## src/rtl/pipe_stage_skid_if.sv

```systemverilog
// Valid/ready stream carrying a {ctrl, data} pipeline beat.
// master drives the beat, slave answers with ready.
interface pipe_stage_skid_if #(
  parameter int CTRL_W = 8,
  parameter int DATA_W = 32
);
  logic              valid;
  logic              ready;
  logic [CTRL_W-1:0] ctrl;
  logic [DATA_W-1:0] data;

  modport master (output valid, output ctrl, output data, input  ready);
  modport slave  (input  valid, input  ctrl, input  data, output ready);
endinterface

```

## src/rtl/pipe_stage_skid.sv

```systemverilog
// Registered pipeline stage with one skid entry: in_ready depends only on state,
// so there is no combinational ready path from downstream to upstream.
module pipe_stage_skid #(
  parameter int DATA_W = 32,
  parameter int CTRL_W = 8,
  parameter int CNT_W  = 16
) (
  input  logic             clk,
  input  logic             rst_n,
  input  logic             flush,
  input  logic             stat_clr,
  pipe_stage_skid_if.slave  up,
  pipe_stage_skid_if.master dn,
  output logic [CNT_W-1:0] stall_cnt
);

  typedef enum logic [1:0] {
    EMPTY = 2'd0,
    BUSY  = 2'd1,
    FULL  = 2'd2
  } state_t;

  typedef struct packed {
    logic [CTRL_W-1:0] ctrl;
    logic [DATA_W-1:0] data;
  } beat_t;

  localparam logic [CNT_W-1:0] CNT_MAX = '1;

  state_t state;
  beat_t  main_q;
  beat_t  skid_q;
  beat_t  in_beat;
  logic   accept;
  logic   deliver;
  logic   stall;

  assign in_beat  = {up.ctrl, up.data};

  assign up.ready = (state != FULL);
  assign dn.valid = (state != EMPTY);
  assign dn.ctrl  = main_q.ctrl;
  assign dn.data  = main_q.data;

  assign accept   = up.valid & up.ready;
  assign deliver  = dn.valid & dn.ready;
  assign stall    = dn.valid & ~dn.ready;

  // Main entry always holds the oldest beat; the skid entry only fills when
  // a beat arrives while the main entry is stalled.
  always_ff @(posedge clk or negedge rst_n) begin
    // NOTE: datapath registers are reset too, so outputs read zero during reset.
    if (!rst_n) begin
      state  <= EMPTY;
      main_q <= '0;
      skid_q <= '0;
    end else if (flush) begin
      state       <= EMPTY;
      main_q.ctrl <= '0;
      skid_q.ctrl <= '0;
    end else begin
      // NOTE: non-blocking assignments keep every register update on the
      // pre-edge values, independent of statement order.
      unique case (state)
        EMPTY: begin
          if (accept) begin
            main_q <= in_beat;
            state  <= BUSY;
          end
        end
        BUSY: begin
          if (accept && deliver) begin
            main_q <= in_beat;
          end else if (accept) begin
            skid_q <= in_beat;
            state  <= FULL;
          end else if (deliver) begin
            main_q.ctrl <= '0;
            state       <= EMPTY;
          end
        end
        FULL: begin
          if (deliver) begin
            main_q <= skid_q;
            state  <= BUSY;
          end
        end
        default: begin
          main_q.ctrl <= '0;
          skid_q.ctrl <= '0;
          state       <= EMPTY;
        end
      endcase
    end
  end

  // Saturating stall counter; clear wins over increment, flush is ignored.
  always_ff @(posedge clk or negedge rst_n) begin
    if (!rst_n) begin
      stall_cnt <= '0;
    end else if (stat_clr) begin
      stall_cnt <= '0;
    end else if (stall && (stall_cnt != CNT_MAX)) begin
      stall_cnt <= stall_cnt + 1'b1;
    end
  end

endmodule

```

## src/flat_wrapper.sv

```systemverilog
// flat-port wrapper written by rule: the top's interface ports become plain ports
module pipe_stage_skid_flat 
#(
  parameter int DATA_W = 32,
  parameter int CTRL_W = 8,
  parameter int CNT_W  = 16
)
  (clk, rst_n, flush, stat_clr, stall_cnt, up_valid, up_ctrl, up_data, up_ready, dn_valid, dn_ctrl, dn_data, dn_ready);
  pipe_stage_skid_if #(.CTRL_W(CTRL_W), .DATA_W(DATA_W)) up_i ();
  pipe_stage_skid_if #(.CTRL_W(CTRL_W), .DATA_W(DATA_W)) dn_i ();
  input  logic clk;
  input  logic rst_n;
  input  logic flush;
  input  logic stat_clr;
  output logic [CNT_W-1:0] stall_cnt;
  input wire logic [$bits(up_i.valid)-1:0] up_valid;
  input wire logic [$bits(up_i.ctrl)-1:0] up_ctrl;
  input wire logic [$bits(up_i.data)-1:0] up_data;
  output wire logic [$bits(up_i.ready)-1:0] up_ready;
  output wire logic [$bits(dn_i.valid)-1:0] dn_valid;
  output wire logic [$bits(dn_i.ctrl)-1:0] dn_ctrl;
  output wire logic [$bits(dn_i.data)-1:0] dn_data;
  input wire logic [$bits(dn_i.ready)-1:0] dn_ready;
  assign up_i.valid = up_valid;
  assign up_i.ctrl = up_ctrl;
  assign up_i.data = up_data;
  assign up_ready = up_i.ready;
  assign dn_valid = dn_i.valid;
  assign dn_ctrl = dn_i.ctrl;
  assign dn_data = dn_i.data;
  assign dn_i.ready = dn_ready;
  pipe_stage_skid #(.DATA_W(DATA_W), .CTRL_W(CTRL_W), .CNT_W(CNT_W)) u_core (.clk(clk), .rst_n(rst_n), .flush(flush), .stat_clr(stat_clr), .up(up_i), .dn(dn_i), .stall_cnt(stall_cnt));
endmodule
```

## config.mk

```make
export PLATFORM = asap7
export DESIGN_NAME = pipe_stage_skid_flat
export DESIGN_NICKNAME = d
export VERILOG_FILES = /design/src/rtl/pipe_stage_skid_if.sv /design/src/rtl/pipe_stage_skid.sv /design/src/flat_wrapper.sv
export SDC_FILE = /design/constraint.sdc
export NUM_CORES = 1
export LEC_CHECK = 0
export BUFFER_PORTS_ARGS = -buffer_cell BUFx2_ASAP7_75t_R
export CAP_MARGIN = 0
export CORE_ASPECT_RATIO = 1.5
export CORE_MARGIN = 1.2
export CORE_UTILIZATION = 30
export CORNER = TC
export CTS_CLUSTER_DIAMETER = 15
export DETAILED_ROUTE_END_ITERATION = 8
export GPL_ROUTABILITY_DRIVEN = 0
export PLACE_DENSITY_LB_ADDON = 0.25
export SETUP_SLACK_MARGIN = 30.0
export SLEW_MARGIN = 20
export SYNTH_ARGS = -nofsm -noshare
export SYNTH_HDL_FRONTEND = slang
export SYNTH_SLANG_ARGS = --single-unit
export TNS_END_PERCENT = 30
```

## constraint.sdc

```tcl
# times in ps, capacitances in fF
create_clock -name clk -period 730 [get_ports clk]
set_input_delay 109.5 -clock clk [delete_from_list [all_inputs] [get_ports clk]]
set_output_delay 109.5 -clock clk [all_outputs]
set_load 0.5 [all_outputs]
```

== Yosys cells after proc, flatten, opt, wreduce, memory -nomap -nowiden ==
Cells that the tools add are included.

* Register bits after elaboration: 98
* Latch bits: 0
* Bits in writable memories: 0
* ROM bits: 0
* Input bits: 46
* Output and inout port bits: 58
* Logic and storage cells: 62
* Memories kept: 0

* Add/sub/neg operators: 1
* $mul: 0
* Divide/modulo/power cells: 0
* Order comparisons: 0
* Eq/ne operators: 15
* Shift operators: 0
* Multiplexer cells: 22
* Bitwise operators: 6
* Reduce and logical (&&, ||, !) cells: 12

{| class="wikitable"
|+ Operators with widths
! kind !! count
|-
| $mux 40 || 4
|-
| $pmux 32 s3 || 1
|-
| $mux 8 || 5
|-
| $mux 16 || 2
|-
| $mux 32 || 1
|-
| $pmux 8 s3 || 1
|-
| $add 16x1->16 const B || 1
|-
| $ne 16x16->1 const B || 1
|-
| $pmux 8 s2 || 1
|-
| $mux 2 || 6
|-
| $reduce_and 4->1 || 3
|-
| $ne 3x2->1 const B || 3
|-
| $ne 2x1->1 const B || 4
|-
| $ne 4x2->1 const B || 2
|-
| $pmux 2 s3 || 1
|-
| $reduce_and 5->1 || 1
|-
| $ne 4x4->1 const B || 1
|-
| $reduce_bool 2->1 || 2
|-
| $and 1x1->1 || 3
|-
| $ne 3x3->1 const B || 1
|-
| $not 1->1 || 3
|-
| $reduce_and 3->1 || 1
|-
| $reduce_bool 3->1 || 1
|-
| $eq 2x1->1 const B || 1
|-
| 5 further kinds || 6
|}

== Logic depth before layout (Yosys ltp) ==
Gate-level depths: netlist of run 1.

* Word-level depth: 7
* Depth in mapped cells: 9
* Mapped depth without buffers: 6

== Worst setup path after synthesis of run 1 ==
OpenSTA, ideal clock, no wires.

* Path type: in2reg
* Start: input port dn_ready
* End: register u_core.stall_cnt[6]
* Library setup time: 19.8 ps
* Arrival: 285.4 ps
* Required time: 710.2 ps
* Path slack: 424.7 ps
* Stages on the path: 7
* Cells stage by stage: BUFx3 > AO21x2 > OR2x2 > AO21x1 > BUFx2 > OAI21x1 > OA211x2

* Word-level cells in the longest chain between the ends: 4

{| class="wikitable"
|+ Ends and longest elaborated chain
! element !! RTL line !! text
|-
| start: declaration || flat_wrapper.sv:23 || <nowiki>input wire logic [$bits(dn_i.ready)-1:0] dn_ready;</nowiki>
|-
| $not 1->1 || pipe_stage_skid.sv:47 || <nowiki>assign stall = dn.valid & ~dn.ready;</nowiki>
|-
| $and 1x1->1 || pipe_stage_skid.sv:47 ||
|-
| $logic_and 1x1->1 || pipe_stage_skid.sv:103 || <nowiki>end else if (stall && (stall_cnt != CNT_MAX)) begin</nowiki>
|-
| $reduce_bool 2->1 (no source line) || - ||
|-
| end signal: assignment || pipe_stage_skid.sv:104 || <nowiki>stall_cnt <= stall_cnt + 1'b1;</nowiki>
|-
| end: declaration || pipe_stage_skid.sv:14 || <nowiki>output logic [CNT_W-1:0] stall_cnt</nowiki>
|}

No other way between the ends.
A chain may end at the register's enable or synchronous reset.

== Final worst setup path of run 1 ==
* Start: register u_core.state[1]
* End: output port up_ready

* Word-level cells in the longest chain between the ends: 1

{| class="wikitable"
|+ Ends and longest elaborated chain
! element !! RTL line !! text
|-
| start: declaration || pipe_stage_skid.sv:30 || <nowiki>state_t state;</nowiki>
|-
| start signal: assignment || pipe_stage_skid.sv:54 || <nowiki>state <= EMPTY;</nowiki>
|-
| start signal: assignment || pipe_stage_skid.sv:58 || <nowiki>state <= EMPTY;</nowiki>
|-
| start signal: assignment || pipe_stage_skid.sv:68 || <nowiki>state <= BUSY;</nowiki>
|-
| $ne 2x2->1 || pipe_stage_skid.sv:40 || <nowiki>assign up.ready = (state != FULL);</nowiki>
|-
| end: declaration || flat_wrapper.sv:19 || <nowiki>output wire logic [$bits(up_i.ready)-1:0] up_ready;</nowiki>
|}

No other way between the ends.

==> summary.txt, run 1 <==
Global route
  – Largest net degree at the start of global routing: 73
  – Vias in the first global route: between 4000 and 5000
  – First-pass GRT wire length: between 2000 and 2500 µm
  – Total track usage: about 5.8%
  – GRT overflow: 0

Routing
  – Initial drt markers: 131
  – Routed WL per cell: between 1.5 and 2 µm
  – DRC: 0
  – Routed length on M2: roughly 530 µm
  – Drt pass-1 iters: 4
  – Via count: about 4800
  – Antenna Nets Post-Route: 0
  – M4 wire len: roughly 110 µm
  – Routed wl M3: roughly 740 µm
  – DR vias/cell: between 6 and 7
  – Routed WL: about 1500 µm
  – DR top layer: M5

Clock network
  – PostCTS Resize Cnt: 0
  – Clk sink count: between 90 and 100
  – Post-CTS Setup Inserts: 0
  – CTS tree: done
  – CTS Buf Count: 9
  – Clock tree buffer depth: 2
  – CTS Hold Bufs: 0
  – H-tree Lvls: 3
  – Clock-pin slew on the worst setup and hold paths: between 20 and 30 ps
  – Clock Latency Late Sink: 68 ps
  – Root buffer cell: BUFx4

Timing
  – Slew HR: 18.96%
  – Worst slew pin tran: roughly 260 ps
  – Fin crit period: approximately 500 ps
  – Endpoints failing setup: 0
  – Final hold slack: between 40 and 50 ps
  – Setup_tns: 0 ps
  – Pins Over Slew Limit: 0
  – RSZ-0062 raised after global routing: false
  – Worst Skew: ~5.3 ps
  – Period utilization: between 60 and 70%
  – Highest Clock Rate: ~2000 MHz
  – Slack of the critical path: roughly 230 ps
  – Final hold viol count: 0

Synthesis
  – Synth top cells by count: 98 x DFFASRHQNx1, 70 x INVx1, 38 x AO21x1, 38 x NAND2x1, 35 x OA211x2
  – Top cell type's share of synthesized area: about 53%
  – Cell with the most instances after synthesis: DFFASRHQNx1
  – Number of synthesis warnings: 1
  – Unique masters post-synth: 35
  – Register area share after synthesis: 52.83%
  – Top FF cell, synth: DFFASRHQNx1
  – FF+latch count, synth: 98
  – Mapped Cells: ~460
  – Area contributors post-synth: DFFASRHQNx1 53%, OA211x2 5.8%, AOI21x1 5.5%, AO21x1 4.7%, NAND2x1 4.7%
  – Avg Cell Area, Syn: ~0.15 µm²
  – Ys async rst share: between 90% and 100%
  – Top cell type by total area after synthesis: DFFASRHQNx1
  – Cell Area, Synth: between 70 and 80 µm²

Place
  – Number of port buffers: a little over 100
  – Pre-CTS setup slack: 311.3 ps
  – Final HPWL DP: roughly 1000 µm

Pwr
  – Combinational share of power: between 20 and 25%
  – Switching Share: 30.41%
  – Power Density: 4245 nW/µm²
  – Cell internal pwr: 255.2 µW
  – Pleak: 55.39 nW
  – VDD IR-drop max: around 1200 µV
  – NetSw: around 110 µW
  – Sequential share of power: roughly 50%
  – Clock power share: about 28%

Critical path
  – CP required: just over 600 ps
  – Reg2Reg Depth: 5
  – Worst Setup End Kind: primary output
  – Maximum fanout along the worst path: between 60 and 70
  – Startpoint class of the critical path: register
  – Critical path data arrival time: 393 ps
  – Crit Path Class: reg2out

Floorplan
  – Io pins: about 100
  – Starting Density: 30.84%
  – Chip Height: between 20 and 25 µm
  – Row count: 68
  – Die Footprint: approximately 320 µm²
  – Die width: 14.90 µm
  – Core area: between 200 and 250 µm²

Final layout
  – Final Util: approximately 38%
  – Register area: approximately 37 µm²
  – Fraction of layout cells with a size suffix above 1: 28.42%
  – Area Overhead vs Synth: 22.87%
  – Filler instances: 1166
  – Antenna Cells: 0
  – Layout net count: 692
  – Area of the multi-input gates: roughly 27 µm²

Status
  – Status: finished, final reports clean

Hold path
  – Worst Hold Depth: 2
  – HP Class: in2reg

Run
  – Max cap viols: 0
==> path summary, 6_finish.rpt <==
check | startpoint | to | slack, ps
setup / recovery | u_core.state[1]$_DFFE_PN0P_ | up_ready | 227
min in group asynchronous | rst_n | u_core.dn.data[16]$_DFFE_PN0P_ | 56
max in group asynchronous | rst_n | u_core.skid_q[39]$_DFFE_PN0P_ | 529
setup reg to reg | u_core.state[1]$_DFFE_PN0P_ | u_core.dn.data[13]$_DFFE_PN0P_ | 321
hold / removal | stat_clr | u_core.stall_cnt[15]$_DFFE_PN0P_ | 46
hold reg to reg | u_core.dn.data[0]$_DFFE_PN0P_ | u_core.dn.data[0]$_DFFE_PN0P_ | 56
==> layer usage <==
layer  vias up  GRT usage (%)
M7           -              0
M6           0              0
M1        1792              -
M2        2690          11.73
M3         237          11.71
M5           0          2.534
M4          67          2.158
==> logic make-up after synthesis <==
kind of cell | Yosys count | synth area share, %
xor+xnor | 5 | 1.203
other cells | 1 | 0.06220
simple gates | 110 | 14.45
compound gates | 146 | 23.43
flops | 98 | 52.83
buf+inv | 101 | 8.024
==> power by group through the flow <==
stage | logic (mW) | clock network, mW | registers (mW)
after floorplan | 0.0582 | 0 | 0.184
after CTS | 0.0827 | 0.105 | 0.183
after detailed placement | 0.0822 | 0 | 0.187
after global routing | 0.0882 | 0.109 | 0.185
after global placement | 0.0815 | 0 | 0.186
final | 0.0821 | 0.102 | 0.183
==> flip-flops by register name, summed over array words and instances, names as in the netlist <==
signal	flops
u_core.dn.ctrl	8
u_core.state	2
u_core.skid_q	40
u_core.stall_cnt	16
u_core.dn.data	32
==> layout make-up <==
cell class                      count  share of cell area [%]
Clock buffer                       14                   2.177
Inverter                           71                   3.628
Tie cell                           98                   4.961
Sequential cell                    98                   43.00
Timing Repair Buffer              107                   9.652
Tap cell                          136                   4.590
Multi-Input combinational cell    261                   31.81
Clock inverter                      2                  0.1856
==> worst max-delay path, cell delays in order (launching register included) <==
cell         delay (ps)
DFFASRHQNx1          98
INVx1                23
AND2x2               47
INVx3                72
BUFx2                48
==> stage by stage <==
| stage | std cells | cell area (µm²) | power (mW) |
|---|---|---|---|
| finish | 787 | 86.40 | 0.3668 |
| floorplan | 558 | 74.56 | 0.2419 |
| global placement | 769 | 83.72 | 0.2676 |
| detailed placement | 769 | 83.72 | 0.2691 |
| global route | 787 | 86.40 | 0.3818 |
| CTS | 785 | 85.76 | 0.3705 |
==> placed cells by master (no fill, tap or decap), drive strengths merged, types with 4 or more instances in the layout <==
master / netlist / final
OR4: 7 / 7
OR2: 4 / 4
AND2: 9 / 9
AOI22: 8 / 8
AOI21: 33 / 33
OA211: 35 / 35
NAND2: 38 / 38
DFFASRHQN: 98 / 98
OAI22: 8 / 8
NOR2: 34 / 34
OA21: 4 / 4
TIEHI: 1 / 98
BUF: 30 / 121
OAI21: 9 / 9
XNOR2: 5 / 5
OR3: 6 / 6
AND3: 8 / 8
INV: 71 / 73
AO21: 39 / 39
AO22: 9 / 9
No activity file was read; power rests on OpenSTA's default activity.
==> inputs of run 2 (changes only) <==
Clock period 730 ps to 460 ps, I/O delays scaled along.
==> run 2 against run 1 <==
Effect of this change: combinational power rose by 58%; clock skew fell by 1.2 ps; global-route usage rose by 0.15 points; total power rose by 55%; largest power group unchanged.
==> summary.txt, run 2 (same netlist as run 1, synthesis figures left out) <==
Status
  – Status: finished, final reports clean (unchanged)

Timing
  – Highest Clock Rate: around 2500 MHz
  – RSZ-0062 raised after global routing: false (unchanged)
  – Fin crit period: ~400 ps
  – Endpoints failing setup: 0 (unchanged)
  – Worst Skew: 4.157 ps (was 5.307 ps)
  – Final hold viol count: 0 (unchanged)
  – Slew HR: 37.49% (was 18.96%)
  – Pins Over Slew Limit: 0 (unchanged)
  – Slack of the critical path: 55.63 ps (was 227.1 ps)
  – Setup_tns: 0 ps (unchanged)
  – Worst slew pin tran: 200.0 ps (was 259.3 ps)
  – Period utilization: 87.91%

Clock network
  – Post-CTS Setup Inserts: 0 (unchanged)
  – Clock-pin slew on the worst setup and hold paths: 28 ps (was 29 ps)
  – H-tree Lvls: 3 (unchanged)
  – Root buffer cell: BUFx4 (unchanged)
  – Clock tree buffer depth: 2 (unchanged)
  – PostCTS Resize Cnt: 0 (unchanged)
  – CTS tree: done (unchanged)
  – Clk sink count: 98 (unchanged)
  – CTS Hold Bufs: 0 (unchanged)
  – Clock Latency Late Sink: 67 ps (was 68 ps)
  – CTS Buf Count: 9 (unchanged)

Final layout
  – Fraction of layout cells with a size suffix above 1: 28.42% (unchanged)
  – Antenna Cells: 0 (unchanged)
  – Layout net count: 692 (unchanged)
  – Final Util: 37.68% (was 37.89%)
  – Design area: 85.92 µm² (was 86.40 µm²)
  – Top reg by flops: u_core.skid_q (unchanged)
  – Most common cell after layout, fill and taps aside: BUFx2 (unchanged)
  – Max reg flops: 40 (unchanged)
  – Area Overhead vs Synth: 22.19% (was 22.87%)
  – Commonest non-fill, non-tap cells in the layout: 103 x BUFx2, 98 x DFFASRHQNx1, 98 x TIEHIx1 (was 102 x BUFx2, 98 x DFFASRHQNx1, 98 x TIEHIx1)

Floorplan
  – Row count: 68 (unchanged)
  – Core area: 228.0 µm² (unchanged)
  – Io pins: 104 (unchanged)
  – Chip Height: 21.15 µm (unchanged)
  – Die width: 14.90 µm (unchanged)
  – Starting Density: 30.84% (unchanged)
  – Die Footprint: 315.1 µm² (unchanged)

Critical path
  – CP required: 391 ps (was 621 ps)
  – Worst Setup End Kind: primary output (unchanged)
  – Reg-to-reg critical path endpoint: u_core.dn.data[29]$_DFFE_PN0P_ (was u_core.dn.data[13]$_DFFE_PN0P_)
  – Critical path launch point: u_core.state[1]$_DFFE_PN0P_ (unchanged)
  – CP Capture Point: up_ready (unchanged)
  – Crit Path Class: reg2out (unchanged)
  – R2r setup slk: 87 ps (was 321 ps)
  – Critical path data arrival time: 335 ps (was 393 ps)
  – Startpoint class of the critical path: register (unchanged)
  – R2r startpoint: u_core.state[1]$_DFFE_PN0P_ (unchanged)
  – Maximum fanout along the worst path: 26 (was 66)
  – Reg2Reg Depth: 5 (unchanged)

Routing
  – Routed wl M3: 775 µm (was 741 µm)
  – Drt pass-1 iters: 3 (was 4)
  – Routed WL: 1496 µm (was 1459 µm)
  – DRC: 0 (unchanged)
  – Initial drt markers: 105 (was 131)
  – Via count: 4863 (was 4786)
  – DR vias/cell: 6.179 (was 6.081)
  – Antenna Nets Post-Route: 0 (unchanged)
  – M4 wire len: 98 µm (was 114 µm)
  – Routed length on M2: 554 µm (was 531 µm)
  – Routed WL per cell: 1.901 µm (was 1.854 µm)

Pwr
  – NetSw: 179.1 µW (was 111.5 µW)
  – Total power: 568.9 µW (was 366.8 µW)
  – Pleak: 54.16 nW (was 55.39 nW)
  – Power Density: 6621 nW/µm² (was 4245 nW/µm²)
  – VDD IR-drop max: 2159 µV (was 1240 µV)
  – Cell internal pwr: 389.7 µW (was 255.2 µW)
  – Switching Share: 31.49% (was 30.41%)
  – Clock power share: 26.2% (was 27.8%)
  – Combinational share of power: 22.9% (was 22.4%)
  – Sequential share of power: 51.0% (was 49.8%)

Global route
  – Vias in the first global route: 4673 (was 4549)
  – Total track usage: 5.906% (was 5.755%)
  – GRT overflow: 0 (unchanged)
  – Largest net degree at the start of global routing: 63 (was 73)
  – First-pass GRT wire length: 2414 µm (was 2345 µm)

Place
  – Pre-CTS setup slack: 94.15 ps (was 311.3 ps)
  – Placed Area: 84.13 µm² (was 83.72 µm²)
  – Number of port buffers: 103 (unchanged)
  – Final HPWL DP: 1064 µm (was 1037 µm)

Run
  – Max cap viols: 0 (unchanged)

Hold path
  – HP Class: in2reg (unchanged)
==> run 2: worst min path at each step <==
stage                                       start                                to  slack, ps  cells past startpoint
finish                                   stat_clr  u_core.stall_cnt[15]$_DFFE_PN0P_          6                      2
global route                             stat_clr  u_core.stall_cnt[15]$_DFFE_PN0P_       0.06                      2
CTS                                      stat_clr  u_core.stall_cnt[15]$_DFFE_PN0P_          3                      2
detailed placement  u_core.dn.ctrl[5]$_DFFE_PN0P_     u_core.dn.ctrl[5]$_DFFE_PN0P_         58                      1
global placement    u_core.dn.ctrl[0]$_DFFE_PN0P_     u_core.dn.ctrl[0]$_DFFE_PN0P_         57                      1
floorplan                                   rst_n     u_core.dn.ctrl[0]$_DFFE_PN0P_         48                      0
==> run 2: area by class of cell <==
| cell class | instances | area (µm²) |
|---|---|---|
| Fill cell | 1113 | 142.1 |
| Sequential cell | 98 | 37.15 |
| Multi-Input combinational cell | 261 | 27.48 |
| Timing Repair Buffer | 107 | 8.106 |
| Tie cell | 98 | 4.287 |
| Tap cell | 136 | 3.966 |
| Inverter | 71 | 3.135 |
| Clock buffer | 13 | 1.545 |
| Clock inverter | 3 | 0.2479 |
==> run 2: metrics by stage <==
| step | hold WS [ps] | cells |
|---|---|---|
| 2_1_floorplan | 47.84 | 558 |
| 3_3_place_gp | 57.01 | 771 |
| 3_5_place_dp | 57.53 | 771 |
| 4_1_cts | 2.987 | 787 |
| 5_1_grt | 0.06229 | 787 |
| 6_report | 6.315 | 787 |
==> run 2: power by group through the flow <==
| stage | Combinational, mW | Sequential (mW) | Clock, mW |
|---|---|---|---|
| floorplan | 0.0923 | 0.291 | 0 |
| global placement | 0.130 | 0.296 | 0 |
| detailed placement | 0.131 | 0.297 | 0 |
| CTS | 0.132 | 0.290 | 0.154 |
| global route | 0.139 | 0.293 | 0.161 |
| finish | 0.130 | 0.290 | 0.149 |
==> run 2: metal layers <==
| layer | global-route usage, % | share of wire [%] | vias to the layer above |
|---|---|---|---|
| M7 | 0 | 0 | - |
| M5 | 2.496 | 4.5 | 0 |
| M6 | 0 | 0 | 0 |
| M3 | 12.24 | 52 | 230 |
| M2 | 12.06 | 37 | 2771 |
| M1 | - | - | 1793 |
| M4 | 1.998 | 6.6 | 69 |
==> run 2: worst max-delay path: stages (launching register included) <==
cell	delay, ps
DFFASRHQNx1	97
INVx1	25
AND2x2	49
INVx3	49
BUFx2	37
==> inputs of run 3 (changes only) <==
Settings changed: CTS_BUF_LIST from default to BUFx8_ASAP7_75t_R BUFx16f_ASAP7_75t_R, TNS_END_PERCENT 30 to 10.
==> run 3 against run 2 <==
Effect of this change: sequential share of layout area fell by 0.24 points; critical path type unchanged; maximum frequency rose by 3.5%; critical path depth did not move; total power rose by 4.4%; core utilization rose by 0.21 points; combinational power barely moved; clock power rose by 15%; via count rose by 0.29%; flip-flop and latch count did not move; clock skew fell by 0.071 ps.
==> summary.txt, run 3 (same netlist as run 1, synthesis figures left out) <==
Clock network
  – CTS tree: done (unchanged)
  – Post-CTS Setup Inserts: 0 (unchanged)
  – CTS Buf Count: 9 (unchanged)
  – Root buffer cell: BUFx8 (was BUFx4)
  – Clock tree buffer depth: 2 (unchanged)
  – PostCTS Resize Cnt: 0 (unchanged)
  – Clock Latency Late Sink: 57 ps (was 67 ps)
  – Clk sink count: 98 (unchanged)
  – H-tree Lvls: 3 (unchanged)
  – CTS Hold Bufs: 0 (unchanged)
  – Clock-pin slew on the worst setup and hold paths: 19 ps (was 28 ps)

Pwr
  – Sequential share of power: 49.0% (was 51.0%)
  – Clock power share: 29.1% (was 26.2%)
  – Power Density: 6872 nW/µm² (was 6621 nW/µm²)
  – Pleak: 54.93 nW (was 54.16 nW)
  – Combinational share of power: 21.9% (was 22.9%)
  – VDD IR-drop max: 1931 µV (was 2159 µV)
  – Switching Share: 30.62% (was 31.49%)
  – NetSw: 181.8 µW (was 179.1 µW)
  – Cell internal pwr: 411.9 µW (was 389.7 µW)

Global route
  – GRT overflow: 0 (unchanged)
  – Total track usage: 5.897% (was 5.906%)
  – Largest net degree at the start of global routing: 63 (unchanged)
  – First-pass GRT wire length: 2413 µm (was 2414 µm)
  – Vias in the first global route: 4673 (unchanged)

Critical path
  – Reg2Reg Depth: 5 (unchanged)
  – Critical path data arrival time: 322 ps (was 335 ps)
  – Reg-to-reg critical path endpoint: u_core.dn.data[29]$_DFFE_PN0P_ (unchanged)
  – Worst Setup End Kind: primary output (unchanged)
  – CP required: 391 ps (about the same)
  – R2r startpoint: u_core.state[1]$_DFFE_PN0P_ (unchanged)
  – Maximum fanout along the worst path: 26 (unchanged)
  – Crit Path Class: reg2out (unchanged)
  – R2r setup slk: 87 ps (about the same)
  – Startpoint class of the critical path: register (unchanged)

Routing
  – Routed WL per cell: 1.898 µm (was 1.901 µm)
  – Antenna Nets Post-Route: 0 (unchanged)
  – DRC: 0 (unchanged)
  – Via count: 4877 (was 4863)
  – DR vias/cell: 6.197 (was 6.179)
  – Initial drt markers: 114 (was 105)
  – Routed WL: 1494 µm (was 1496 µm)
  – Drt pass-1 iters: 3 (unchanged)

Timing
  – Setup_tns: 0 ps (unchanged)
  – Final hold viol count: 0 (unchanged)
  – RSZ-0062 raised after global routing: false (unchanged)
  – Endpoints failing setup: 0 (unchanged)
  – Period utilization: 84.96% (was 87.91%)
  – Slack of the critical path: 69.16 ps (was 55.63 ps)
  – Slew HR: 37.37% (was 37.49%)
  – Pins Over Slew Limit: 0 (unchanged)
  – Highest Clock Rate: 2559 MHz (was 2473 MHz)
  – Worst slew pin tran: 200.4 ps (was 200.0 ps)
  – Fin crit period: 390.8 ps (was 404.4 ps)
  – Worst Skew: 4.086 ps (was 4.157 ps)

Hold path
  – HP Class: in2reg (unchanged)
  – Hold path endpoint: u_core.stall_cnt[15]$_DFFE_PN0P_ (unchanged)
  – Worst Hold Depth: 2 (unchanged)
  – Worst hold start: stat_clr (unchanged)

Floorplan
  – Core area: 228.0 µm² (unchanged)
  – Starting Density: 30.84% (unchanged)
  – Row count: 68 (unchanged)
  – Die width: 14.90 µm (unchanged)
  – Die Footprint: 315.1 µm² (unchanged)
  – Chip Height: 21.15 µm (unchanged)
  – Io pins: 104 (unchanged)

Place
  – Final HPWL DP: 1064 µm (unchanged)
  – Pre-CTS setup slack: 94.15 ps (unchanged)
  – Number of port buffers: 103 (unchanged)

Final layout
  – Area Overhead vs Synth: 22.87% (was 22.19%)
  – Antenna Cells: 0 (unchanged)
  – Layout net count: 692 (unchanged)
  – Max reg flops: 40 (unchanged)
  – Top reg by flops: u_core.skid_q (unchanged)
  – Most common cell after layout, fill and taps aside: BUFx2 (unchanged)
  – Fraction of layout cells with a size suffix above 1: 28.26% (was 28.42%)
  – Final Util: 37.89% (was 37.68%)
  – Commonest non-fill, non-tap cells in the layout: 102 x BUFx2, 98 x DFFASRHQNx1, 98 x TIEHIx1 (was 103 x BUFx2, 98 x DFFASRHQNx1, 98 x TIEHIx1)

Run
  – Max cap viols: 0 (unchanged)

Status
  – Status: finished, final reports clean (unchanged)
run 3: cell count changes in the layout (fill, tap and decap cells not counted):
cell / change
BUFx10: -1
INVx1: +1
BUFx2: -1
BUFx4: -9
INVx2: +1
BUFx8: +9
run 3: power by group through the flow:
stage	Sequential (mW)	Combinational, mW	Clock (mW)
2_1_floorplan	0.291	0.0923	0
3_3_place_gp	0.296	0.130	0
3_5_place_dp	0.297	0.131	0
4_1_cts	0.292	0.132	0.177
5_1_grt	0.294	0.139	0.185
6_report	0.291	0.130	0.172
run 3: cell type report:
| class | count | area, µm² |
|---|---|---|
| timing repair buffer | 107 | 8.106 |
| multi-input combinational | 261 | 27.48 |
| clock buffer | 11 | 1.925 |
| fill | 1112 | 141.6 |
| sequential | 98 | 37.15 |
| clock inverter | 5 | 0.3499 |
| inverter | 71 | 3.135 |
| tie | 98 | 4.287 |
| tap | 136 | 3.966 |
run 3: critical path, stage by stage, from the launching register on:
cell and delay (ps):
DFFASRHQNx1 94, INVx1 26, AND2x2 49, INVx3 49, BUFx2 36
run 3: how the worst max path moves through the flow:
stage | startpoint | endpoint | slack (ps) | cells after the start
2_1_floorplan | u_core.stall_cnt[1]$_DFFE_PN0P_ | u_core.stall_cnt[13]$_DFFE_PN0P_ | 181 | 5
3_3_place_gp | u_core.state[1]$_DFFE_PN0P_ | u_core.dn.data[8]$_DFFE_PN0P_ | 103 | 5
3_5_place_dp | u_core.state[1]$_DFFE_PN0P_ | u_core.dn.data[8]$_DFFE_PN0P_ | 94 | 5
4_1_cts | u_core.state[1]$_DFFE_PN0P_ | up_ready | 70 | 4
5_1_grt | u_core.state[1]$_DFFE_PN0P_ | up_ready | 57 | 4
6_report | u_core.state[1]$_DFFE_PN0P_ | up_ready | 69 | 4
run 3: routing by layer:
metal	vias to the layer above	wire length [µm]	track usage (%)
M1	1793	-	-
M2	2781	553	12.08
M3	231	774	12.22
M4	72	97	1.998
M5	0	68	2.457
M6	0	0	0
M7	-	0	0
run 3: stage by stage:
step	instances	power [mW]	hold WS (ps)	cell area, µm²
after floorplan	558	0.3838	47.84	74.56
after global placement	771	0.4253	57.01	84.13
after detailed placement	771	0.4279	57.53	84.13
after CTS	787	0.6007	18.51	86.40
after global routing	787	0.6180	17.40	86.40
final	787	0.5937	20.51	86.40
